===== src/rtl/core_pkg.sv =====
// Shared decode definitions: RV32I base opcodes, instruction-type flags
// and the entry format carried through the decode stage.
package core_pkg;

    localparam logic [6:0] OPC_R      = 7'b0110011;
    localparam logic [6:0] OPC_I      = 7'b0010011;
    localparam logic [6:0] OPC_LOAD   = 7'b0000011;
    localparam logic [6:0] OPC_STORE  = 7'b0100011;
    localparam logic [6:0] OPC_BRANCH = 7'b1100011;
    localparam logic [6:0] OPC_JAL    = 7'b1101111;
    localparam logic [6:0] OPC_JALR   = 7'b1100111;
    localparam logic [6:0] OPC_LUI    = 7'b0110111;
    localparam logic [6:0] OPC_AUIPC  = 7'b0010111;

    typedef struct packed {
        logic r_type;
        logic i_type;
        logic store;
        logic load;
        logic branch;
        logic jal;
        logic jalr;
        logic lui;
        logic auipc;
        logic illegal;
    } instr_type_t;

    typedef struct packed {
        instr_type_t itype;
        logic [31:0] instr;
        logic [31:0] pc;
    } dec_entry_t;

endpackage


===== src/rtl/opcode_type_decode.sv =====
// Combinational opcode-to-type decoder; exactly one flag is set for any opcode.
module opcode_type_decode
    import core_pkg::*;
(
    input  logic [6:0]  opcode,
    output instr_type_t itype
);

    always_comb begin
        itype = '0;
        unique case (opcode)
            OPC_R:      itype.r_type  = 1'b1;
            OPC_I:      itype.i_type  = 1'b1;
            OPC_LOAD:   itype.load    = 1'b1;
            OPC_STORE:  itype.store   = 1'b1;
            OPC_BRANCH: itype.branch  = 1'b1;
            OPC_JAL:    itype.jal     = 1'b1;
            OPC_JALR:   itype.jalr    = 1'b1;
            OPC_LUI:    itype.lui     = 1'b1;
            OPC_AUIPC:  itype.auipc   = 1'b1;
            default:    itype.illegal = 1'b1;
        endcase
    end

endmodule


===== src/rtl/instr_type_decode_stage.sv =====
// Registered instruction-type decode stage with a 2-entry skid buffer
// between fetch and the ALU-op generator.
module instr_type_decode_stage
    import core_pkg::*;
(
    input  logic        clk_i,
    input  logic        rst_i,
    input  logic        instr_valid_i,
    output logic        instr_ready_o,
    input  logic [31:0] instr_i,
    input  logic [31:0] pc_i,
    input  logic        flush_i,
    output logic        out_valid_o,
    input  logic        out_ready_i,
    output logic        r_type_o,
    output logic        i_type_o,
    output logic        store_o,
    output logic        load_o,
    output logic        branch_o,
    output logic        jal_o,
    output logic        jalr_o,
    output logic        lui_o,
    output logic        auipc_o,
    output logic        illegal_o,
    output logic [31:0] instr_o,
    output logic [31:0] pc_o
);

    typedef enum logic [1:0] {
        EMPTY = 2'd0,
        FULL  = 2'd1,
        SKID  = 2'd2
    } state_t;

    state_t      state_q, state_d;
    dec_entry_t  main_q, main_d;
    dec_entry_t  skid_q, skid_d;
    dec_entry_t  new_entry;
    instr_type_t in_type;
    logic        main_valid, skid_valid;
    logic        in_hs, out_hs;

    opcode_type_decode u_dec (
        .opcode (instr_i[6:0]),
        .itype  (in_type)
    );

    assign new_entry  = '{itype: in_type, instr: instr_i, pc: pc_i};
    assign main_valid = (state_q != EMPTY);
    assign skid_valid = (state_q == SKID);

    assign instr_ready_o = ~skid_valid;
    assign out_valid_o   = main_valid;
    assign in_hs         = instr_valid_i & instr_ready_o;
    assign out_hs        = out_valid_o & out_ready_i;

    // Invalid entries are zeroed so the outputs read 0 straight from flops.
    always_comb begin
        state_d = state_q;
        main_d  = main_q;
        skid_d  = skid_q;
        if (flush_i) begin
            state_d = EMPTY;
            main_d  = '0;
            skid_d  = '0;
        end else begin
            unique case (state_q)
                EMPTY: begin
                    if (in_hs) begin
                        main_d  = new_entry;
                        state_d = FULL;
                    end
                end
                FULL: begin
                    if (in_hs && out_hs) begin
                        main_d = new_entry;
                    end else if (out_hs) begin
                        main_d  = '0;
                        state_d = EMPTY;
                    end else if (in_hs) begin
                        skid_d  = new_entry;
                        state_d = SKID;
                    end
                end
                SKID: begin
                    if (out_hs) begin
                        main_d  = skid_q;
                        skid_d  = '0;
                        state_d = FULL;
                    end
                end
                default: begin
                    state_d = EMPTY;
                    main_d  = '0;
                    skid_d  = '0;
                end
            endcase
        end
    end

    always_ff @(posedge clk_i or posedge rst_i) begin
        if (rst_i) begin
            state_q <= EMPTY;
            main_q  <= '0;
            skid_q  <= '0;
        end else begin
            state_q <= state_d;
            main_q  <= main_d;
            skid_q  <= skid_d;
        end
    end

    assign r_type_o  = main_q.itype.r_type;
    assign i_type_o  = main_q.itype.i_type;
    assign store_o   = main_q.itype.store;
    assign load_o    = main_q.itype.load;
    assign branch_o  = main_q.itype.branch;
    assign jal_o     = main_q.itype.jal;
    assign jalr_o    = main_q.itype.jalr;
    assign lui_o     = main_q.itype.lui;
    assign auipc_o   = main_q.itype.auipc;
    assign illegal_o = main_q.itype.illegal;
    assign instr_o   = main_q.instr;
    assign pc_o      = main_q.pc;

endmodule


===== config.mk =====
export PLATFORM = asap7
export DESIGN_NAME = instr_type_decode_stage
export DESIGN_NICKNAME = d
export VERILOG_FILES = /design/src/rtl/core_pkg.sv /design/src/rtl/opcode_type_decode.sv /design/src/rtl/instr_type_decode_stage.sv
export SDC_FILE = /design/constraint.sdc
export NUM_CORES = 1
export LEC_CHECK = 0
export BUFFER_PORTS_ARGS = -buffer_cell BUFx2_ASAP7_75t_R
export CAP_MARGIN = 10
export CORE_MARGIN = 1.5
export CORE_UTILIZATION = 40
export CORNER = TC
export CTS_CLUSTER_SIZE = 12
export DETAILED_ROUTE_END_ITERATION = 8
export SKIP_LAST_GASP = 1
export SLEW_MARGIN = 20
export SYNTH_ARGS = -nofsm -noshare
export SYNTH_HDL_FRONTEND = slang
export SYNTH_SLANG_ARGS = --single-unit

===== constraint.sdc =====
# times in ps, capacitances in fF
create_clock -name clk_i -period 385 [get_ports clk_i]
set_input_delay 19.25 -clock clk_i [delete_from_list [all_inputs] [get_ports clk_i]]
set_output_delay 19.25 -clock clk_i [all_outputs]
set_load 5 [all_outputs]

==> impl_metrics.ini, run 1 <==
[finish]
design_area_um2 = 137.3
antennaDiodeCount = 0
drive_gt1_frac = 0.3674
fin_cells = 1232
layout-area-overhead-vs-synth_pct = 37.40
nNetsFinal = 1174

[floorplan]
rows = 58
start_util = 0.4048
dieArea_um2 = 353.7
io_pins = 145
core-area_um2 = 246.9
die_w_um = 18.81
die_h_um = 18.81

[cts]
ctsResizeCount = 0
clk_latency_ps = 87
cts.sinks = 150
cts_tree = built
cts_inserted_buffers = 17
cts_root_buf = BUFx4
h-tree-depth = 4
cts_buffer_depth = 2
clkTransAtPathRegs_ps = 15

[timing]
relSlewSlack = 0.3478
min_period_ps = 357.9
tightest_slew_ps = 208.7
rsz0062_at_grt = no
holdWs_ps = 3.865
finalWorstSetupSlack_ps = 27.07
finalCritPeriodShare = 0.9297
hold_violations = 0
finClkSkew_ps = 8.080
slew_violations = 0
setup_viol = 0
fmax_mhz = 2794
finalSetupTns_ps = 0

[critical_path]
endpoint_kind = primary output
crit_path_top_delay_cell = DFFASRHQNx1
r2r_end = skid_q[2]
critPathKind = reg -> out
rr_worst_depth = 6
critical_path.max_fanout = 23
crit_arrival_ps = 339
slowest_delay_ps = 95
r2r_slack_ps = 59
path_cells = INVx2, BUFx3, AND2x2, INVx1, BUFx2
crit_path_start_kind = register
rr_startpoint = state_q[0]
cp.required_ps = 366

[logic_synthesis]
syn_area_per_cell_um2 = 0.1569
synthArstFlopShare = 1.000
synth_top_area_cell = DFFASRHQNx1
synth_cell_types = 26
seq_area_frac_synth = 0.5689
netlist_area_um2 = 99.95
ys_top_cells_by_area = DFFASRHQNx1 57%, AO32x1 18%, AO22x1 8.5%, INVx1 6.9%, BUFx2 4.3%
syn_inst = 637
yosysWarningCount = 1
ys.flop_type = DFFASRHQNx1
ys_seq_elements = 150
synth_top_area_frac = 0.5689

[power]
leakagePower_nw = 90.97
cellPowerDensity_mw_per_mm2 = 6937
vdd_drop_max_mv = 2.666

[drt]
route.detailed.drc = 0
ant_nets = 0
viasPerCell = 6.937
routed_wl_um = 2514
drt_iter0_drc = 255
wl_per_cell_um = 2.041
num_vias = 8546
dr.pass1.iters = 4

[grt]
grt_overflow = 0
grt_pass1_vias = 7781
grt_max_degree = 122
grt_pass1_wl_um = 3954
grt_usage = 0.08657

[place]
dpl.cell_count = 1000
placed_cell_area_um2 = 117.6
pre_cts_ws_ps = 80.73
port-buffer-count = 144
dp_hpwl_um = 1584
finalWeightedCongestion = 0.5444

[hold_path]
whs_endpoint = illegal_o
hold_path_class = in -> reg
hold_path_depth = 5
min_from = flush_i

[outcome]
status = complete, no violations

[job]
cap_violations = 0
per-layer routing:
metal  GRT usage  routed length, um  vias up
M3        0.1750               1233      629
M7             0                  0        -
M1             -                  -     3121
M2        0.1984                915     4709
M5       0.02215                 80        0
M6             0                  0        0
M4       0.02918                284       87
stage by stage:
| stage | power, mW | util |
|---|---|---|
| finish | 0.9526 | 0.5562 |
| global route | 0.9866 | 0.5562 |
| CTS | 0.9554 | 0.5541 |
| detailed placement | 0.5066 | 0.4762 |
| global placement | 0.5063 | 0.4762 |
| floorplan | 0.4583 | - |
cells in the mapped netlist, drive strengths merged, types with 4 or more instances:
library cell / instances
AND3: 6
AND2: 4
NOR2: 4
DFFASRHQN: 150
BUF: 63
AO22: 65
OA21: 4
INV: 158
AND4: 4
AO32: 150
AO21: 6
NAND2: 4
critical path: cells and delay by family, from the launching register on:
| kind | cells | cell delay [ps] |
|---|---|---|
| AND/OR/NAND/NOR | 1 | 43 |
| buffers and inverters | 4 | 114 |
| flip-flops | 1 | 95 |
where the power goes:
group | switching (mW) | internal, mW | leakage, nW
combinational | 0.131 | 0.0841 | 61.8
sequential | 0.00704 | 0.307 | 22.0
clock | 0.177 | 0.247 | 7.21
total | 0.315 | 0.638 | 91.0
cells by family after synthesis:
family          after synthesis  synth area share
compound gates              236            0.2877
simple gates                 29           0.02670
other cells                   1         0.0004376
buf+inv                     221            0.1163
flops                       150            0.5689
state kept, by name, indices dropped and copies added, names as in the netlist, 2 cells and up:
name     count
skid_q      74
pc_o        32
instr_o     32
state_q      2
how the worst max path moves through the flow:
| stage | start | end | slack [ps] | cells after the start |
|---|---|---|---|---|
| after floorplan | state_q[1] | auipc_o | 134 | 6 |
| after global placement | state_q[1] | illegal_o | 87 | 5 |
| after detailed placement | state_q[1] | instr_o[1] | 81 | 5 |
| after CTS | state_q[1] | instr_ready_o | 25 | 5 |
| after global routing | state_q[1] | instr_ready_o | 7 | 5 |
| final | state_q[1] | instr_ready_o | 27 | 5 |
placed cells by master, fill, tap and decap left out, drive strengths merged:
| cell type | netlist | final |
|---|---|---|
| BUF | 63 | 388 |
| INV | 158 | 163 |
| AO32 | 150 | 150 |
| DFFASRHQN | 150 | 150 |
| TIEHI | 1 | 150 |
| AO22 | 65 | 65 |
| AO21 | 6 | 6 |
| AND3 | 6 | 6 |
| AND2 | 4 | 4 |
| OA21 | 4 | 4 |
| NOR2 | 4 | 4 |
| NAND2 | 4 | 4 |
| AND4 | 4 | 4 |
| AO211 | 2 | 2 |
| OR3 | 2 | 2 |
| AOI21 | 2 | 2 |
| OR2 | 2 | 2 |
| OA33 | 2 | 2 |
| OAI22 | 2 | 2 |
| AND5 | 2 | 2 |
| OA31 | 1 | 1 |
| OR4 | 1 | 1 |
| AOI211 | 1 | 1 |
| OAI21 | 1 | 1 |
layout make-up:
class | instances | area, um2
Timing Repair Buffer | 363 | 27.12
Fill cell | 1354 | 109.6
Multi-Input combinational cell | 265 | 31.42
Tap cell | 116 | 3.383
Inverter | 158 | 6.969
Tie cell | 150 | 6.561
Sequential cell | 150 | 56.86
Clock buffer | 25 | 4.578
Clock inverter | 5 | 0.4374
timing repair:
action                    CTS  global route
setup buffers               0             0
hold buffers              195             7
hold endpoints to repair  171             7
(Power assumes the default switching activity.)
==> run 2: changes to the inputs <==
Settings changed: MAX_ROUTING_LAYER set to M5.
==> run 2 against run 1 <==
Net effect:
- combinational power barely moved
- fmax hardly changed
- cell area is essentially flat
- sequential power barely moved
- clock power up 2%
- clock-buffer cell count unchanged
- routed wire length grew 0.95%
==> impl_metrics.ini, run 2 (synthesis gave the netlist of run 1 again) <==
[grt]
grt_usage = 0.1147
grt_max_degree = 77
grt_overflow = 0
grt_pass1_vias = 7789
grt_pass1_wl_um = 4036

[cts]
cts_setup_buffers = 0
ctsResizeCount = 0
cts_tree = built
clkTransAtPathRegs_ps = 16
h-tree-depth = 4
cts_root_buf = BUFx4
clk_latency_ps = 83
cts.sinks = 150
cts_buffer_depth = 2
cts_inserted_buffers = 17

[hold_path]
hold_path_depth = 4
hold_path_class = in -> reg
min_from = instr_valid_i
whs_endpoint = skid_q[36]

[floorplan]
die_h_um = 18.81
rows = 58
io_pins = 145
die_w_um = 18.81
core-area_um2 = 246.9
dieArea_um2 = 353.7
start_util = 0.4048

[outcome]
status = complete, no violations

[place]
dp_hpwl_um = 1608
finalWeightedCongestion = 0.5843
port-buffer-count = 144
pre_cts_ws_ps = 80.79

[critical_path]
crit_arrival_ps = 338
rr_worst_depth = 6
endpoint_kind = primary output
rr_startpoint = state_q[0]
critical_path.max_fanout = 23
cp.required_ps = 366
critPathKind = reg -> out
r2r_end = skid_q[24]
crit_start = state_q[1]
r2r_slack_ps = 56
crit_path_start_kind = register

[power]
vdd_drop_max_mv = 2.445
power.total_mw = 0.9608
leakagePower_nw = 91.13
cellPowerDensity_mw_per_mm2 = 7002

[timing]
hold_violations = 0
tightest_slew_ps = 195.6
relSlewSlack = 0.3887
slew_violations = 0
fmax_mhz = 2796
min_period_ps = 357.6
finalSetupTns_ps = 0
setup_viol = 0
finClkSkew_ps = 5.399
finalCritPeriodShare = 0.9289
rsz0062_at_grt = no
finalWorstSetupSlack_ps = 27.38
holdWs_ps = 4.219

[drt]
ant_nets = 0
wl_per_cell_um = 2.068
route.detailed.drc = 0
routed_wl_um = 2538
dr.pass1.iters = 4
viasPerCell = 6.867
num_vias = 8426
drt_iter0_drc = 349

[finish]
fin_util = 0.5557
regMostFlops = skid_q
drive_gt1_frac = 0.3645
most-common-layout-cells = 340 x BUFx2, 156 x INVx1, 150 x AO32x1, 150 x DFFASRHQNx1, 150 x TIEHIx1
layout-area-overhead-vs-synth_pct = 37.29
largest_reg_flops = 74
final_common_cell = BUFx2
nNetsFinal = 1169
antennaDiodeCount = 0

[job]
cap_violations = 0
## run 2: cell types whose count changed in the layout (fill, tap and decap cells not counted), sizes merged
cell | before | now
BUF | 388 | 383
## run 2: area by class of cell
| type | instances | area [um2] |
|---|---|---|
| Tap cell | 116 | 3.383 |
| Clock buffer | 25 | 4.753 |
| Sequential cell | 150 | 56.86 |
| Multi-Input combinational cell | 265 | 31.42 |
| Timing Repair Buffer | 358 | 26.84 |
| Inverter | 158 | 6.969 |
| Clock inverter | 5 | 0.4228 |
| Fill cell | 1346 | 109.7 |
| Tie cell | 150 | 6.561 |
## run 2: layer usage
layer | vias to the layer above | GRT usage | wire length, um
M7 | - | - | 0
M6 | 0 | - | 0
M5 | 0 | 0.02031 | 82
M4 | 90 | 0.02896 | 250
M3 | 546 | 0.1711 | 1225
M2 | 4679 | 0.2125 | 980
M1 | 3111 | - | -
## run 2: worst max-delay path by stage
stage | end | slack [ps]
global placement | instr_o[19] | 85
detailed placement | skid_q[5] | 81
global route | instr_ready_o | 11
CTS | instr_ready_o | 24
floorplan | auipc_o | 134
finish | instr_ready_o | 27
## run 2: what timing repair did
item | CTS | global route
setup endpoints to repair | 0 | 0
hold endpoints to repair | 206 | 4
hold buffers | 194 | 1
## run 2: per-stage QoR
| stage | instance area, um2 | cells |
|---|---|---|
| 2_1_floorplan | 106.5 | 786 |
| 3_5_place_dp | 117.8 | 1002 |
| 6_report | 137.2 | 1227 |
| 4_1_cts | 137.1 | 1226 |
| 3_3_place_gp | 117.8 | 1002 |
| 5_1_grt | 137.2 | 1227 |
## run 2: critical path: stages, from the launching register on
cell         delay (ps)
DFFASRHQNx1          94
INVx2                30
BUFx3                41
AND2x2               44
INVx1                12
BUFx2                29
## run 2: power breakdown
group	internal (mW)	switching, mW
logic	0.0836	0.131
clock network	0.256	0.176
registers	0.307	0.00714
total	0.647	0.314
==> run 3: changes to the inputs <==
Settings changed: BUFFER_PORTS_ARGS -buffer_cell BUFx2_ASAP7_75t_R to unset, DONT_BUFFER_PORTS set to 1.
==> run 3 against run 2 <==
Net effect:
- critical path depth decreased by 1
- flip-flop and latch count unchanged
- critical endpoint unchanged
- non-clock buffer count shrank 63
- highest routed layer unchanged
- fmax down 2.0%
- largest cell class unchanged
- cell area decreased by 3.6%
- cell count fell by 5.1%
- sequential power about the same
- first-iteration DRC count is 54% lower
==> impl_metrics.ini, run 3 (synthesis gave the netlist of run 1 again) <==
[outcome]
status = complete, no violations

[finish]
drive_gt1_frac = 0.3270
final_common_cell = BUFx2
design_area_um2 = 132.3
layout-area-overhead-vs-synth_pct = 32.36
most-common-layout-cells = 280 x BUFx2, 156 x INVx1, 150 x AO32x1, 150 x DFFASRHQNx1, 150 x TIEHIx1
antennaDiodeCount = 0
regMostFlops = skid_q
fin_util = 0.5357
fill_cells = 1240
nNetsFinal = 1106
largest_reg_flops = 74

[floorplan]
io_pins = 145
die_h_um = 18.81
die_w_um = 18.81
start_util = 0.4048
rows = 58
core-area_um2 = 246.9
dieArea_um2 = 353.7

[cts]
cts_setup_buffers = 0
cts.sinks = 150
cts_root_buf = BUFx4
cts_tree = built
h-tree-depth = 4
cts_inserted_buffers = 17
cts_buffer_depth = 2
ctsHoldBuffers = 178
clkTransAtPathRegs_ps = 16
clk_latency_ps = 84

[drt]
viasPerCell = 7.134
routed_wl_um = 2564
dr.pass1.iters = 4
top_layer_used = M5
num_vias = 8311
ant_nets = 0
wl_per_cell_um = 2.201
drt_iter0_drc = 162
m4_length_um = 339
wl_m3_um = 1244
wl_m2_um = 882
route.detailed.drc = 0

[timing]
hold_violations = 0
setup_viol = 0
finClkSkew_ps = 5.636
rsz0062_at_grt = no
tightest_slew_ps = 199.6
relSlewSlack = 0.3764
finalSetupTns_ps = 0
finalCritPeriodShare = 0.9476
slew_violations = 0
min_period_ps = 364.8
fmax_mhz = 2741

[critical_path]
endpoint_kind = primary output
crit_arrival_ps = 346
critical_path.max_fanout = 33
crit_path_start_kind = register
critPathKind = reg -> out
cp.required_ps = 366

[place]
port-buffer-count = 0
finalWeightedCongestion = 0.5985
dp_hpwl_um = 1586
placed_cell_area_um2 = 107.1

[power]
cellPowerDensity_mw_per_mm2 = 6944
leakagePower_nw = 83.97
vdd_drop_max_mv = 2.308

[grt]
grt_usage = 0.1097
grt_pass1_vias = 7241
grt_pass1_wl_um = 3815
grt_max_degree = 80
grt_overflow = 0

[job]
cap_violations = 0

[hold_path]
hold_path_class = in -> reg
[run 3: critical path, stage by stage, from the launching register on]
cell and delay (ps):
DFFASRHQNx1 96, INVx2 31, BUFx3 49, AND2x2 47, INVx1 33
[run 3: path summary, 6_finish.rpt]
kind | start | endpoint | slack (ps) | depth (start not counted)
worst min register to register | skid_q[72] | skid_q[72] | 67 | 2
worst max-delay path | state_q[1] | instr_ready_o | 20 | 4
min in group asynchronous | rst_i | skid_q[27] | 16 | 6
max in group asynchronous | rst_i | instr_o[26] | 290 | 6
worst max register to register | state_q[1] | illegal_o | 59 | 6
worst min-delay path | instr_i[2] | skid_q[34] | 4 | 4
[run 3: metal layers]
| metal | GRT usage | vias up |
|---|---|---|
| M4 | 0.03364 | 85 |
| M3 | 0.1729 | 677 |
| M1 | - | 2986 |
| M2 | 0.1857 | 4563 |
| M6 | - | 0 |
| M7 | - | - |
| M5 | 0.01997 | 0 |
[run 3: power breakdown]
group | internal [mW] | switching (mW)
sequential | 0.306 | 0.00716
combinational | 0.0706 | 0.128
clock | 0.219 | 0.188
total | 0.596 | 0.323
[run 3: final cells by class]
class                   instances  area [um2]  area share
clock inverters                10      0.8894    0.006723
clock buffers                  21       3.893     0.02943
tie cells                     150       6.561     0.04960
well taps                     116       3.383     0.02557
repair buffers                295       22.31      0.1686
inverters                     158       6.969     0.05268
multi-input cells             265       31.42      0.2375
flip-flops and latches        150       56.86      0.4298
[run 3: metrics by stage]
| step | setup slack (ps) | hold WS, ps | total power [mW] | std cells |
|---|---|---|---|---|
| floorplan | 133.6 | 28.00 | 0.4583 | 786 |
| global placement | 70.83 | 28.18 | 0.4698 | 855 |
| detailed placement | 66.39 | 28.43 | 0.4716 | 855 |
| CTS | 15.37 | -30.64 | 0.9050 | 1064 |
| global route | 1.987 | -0.3187 | 0.9482 | 1165 |
| finish | 20.19 | 4.400 | 0.9186 | 1165 |
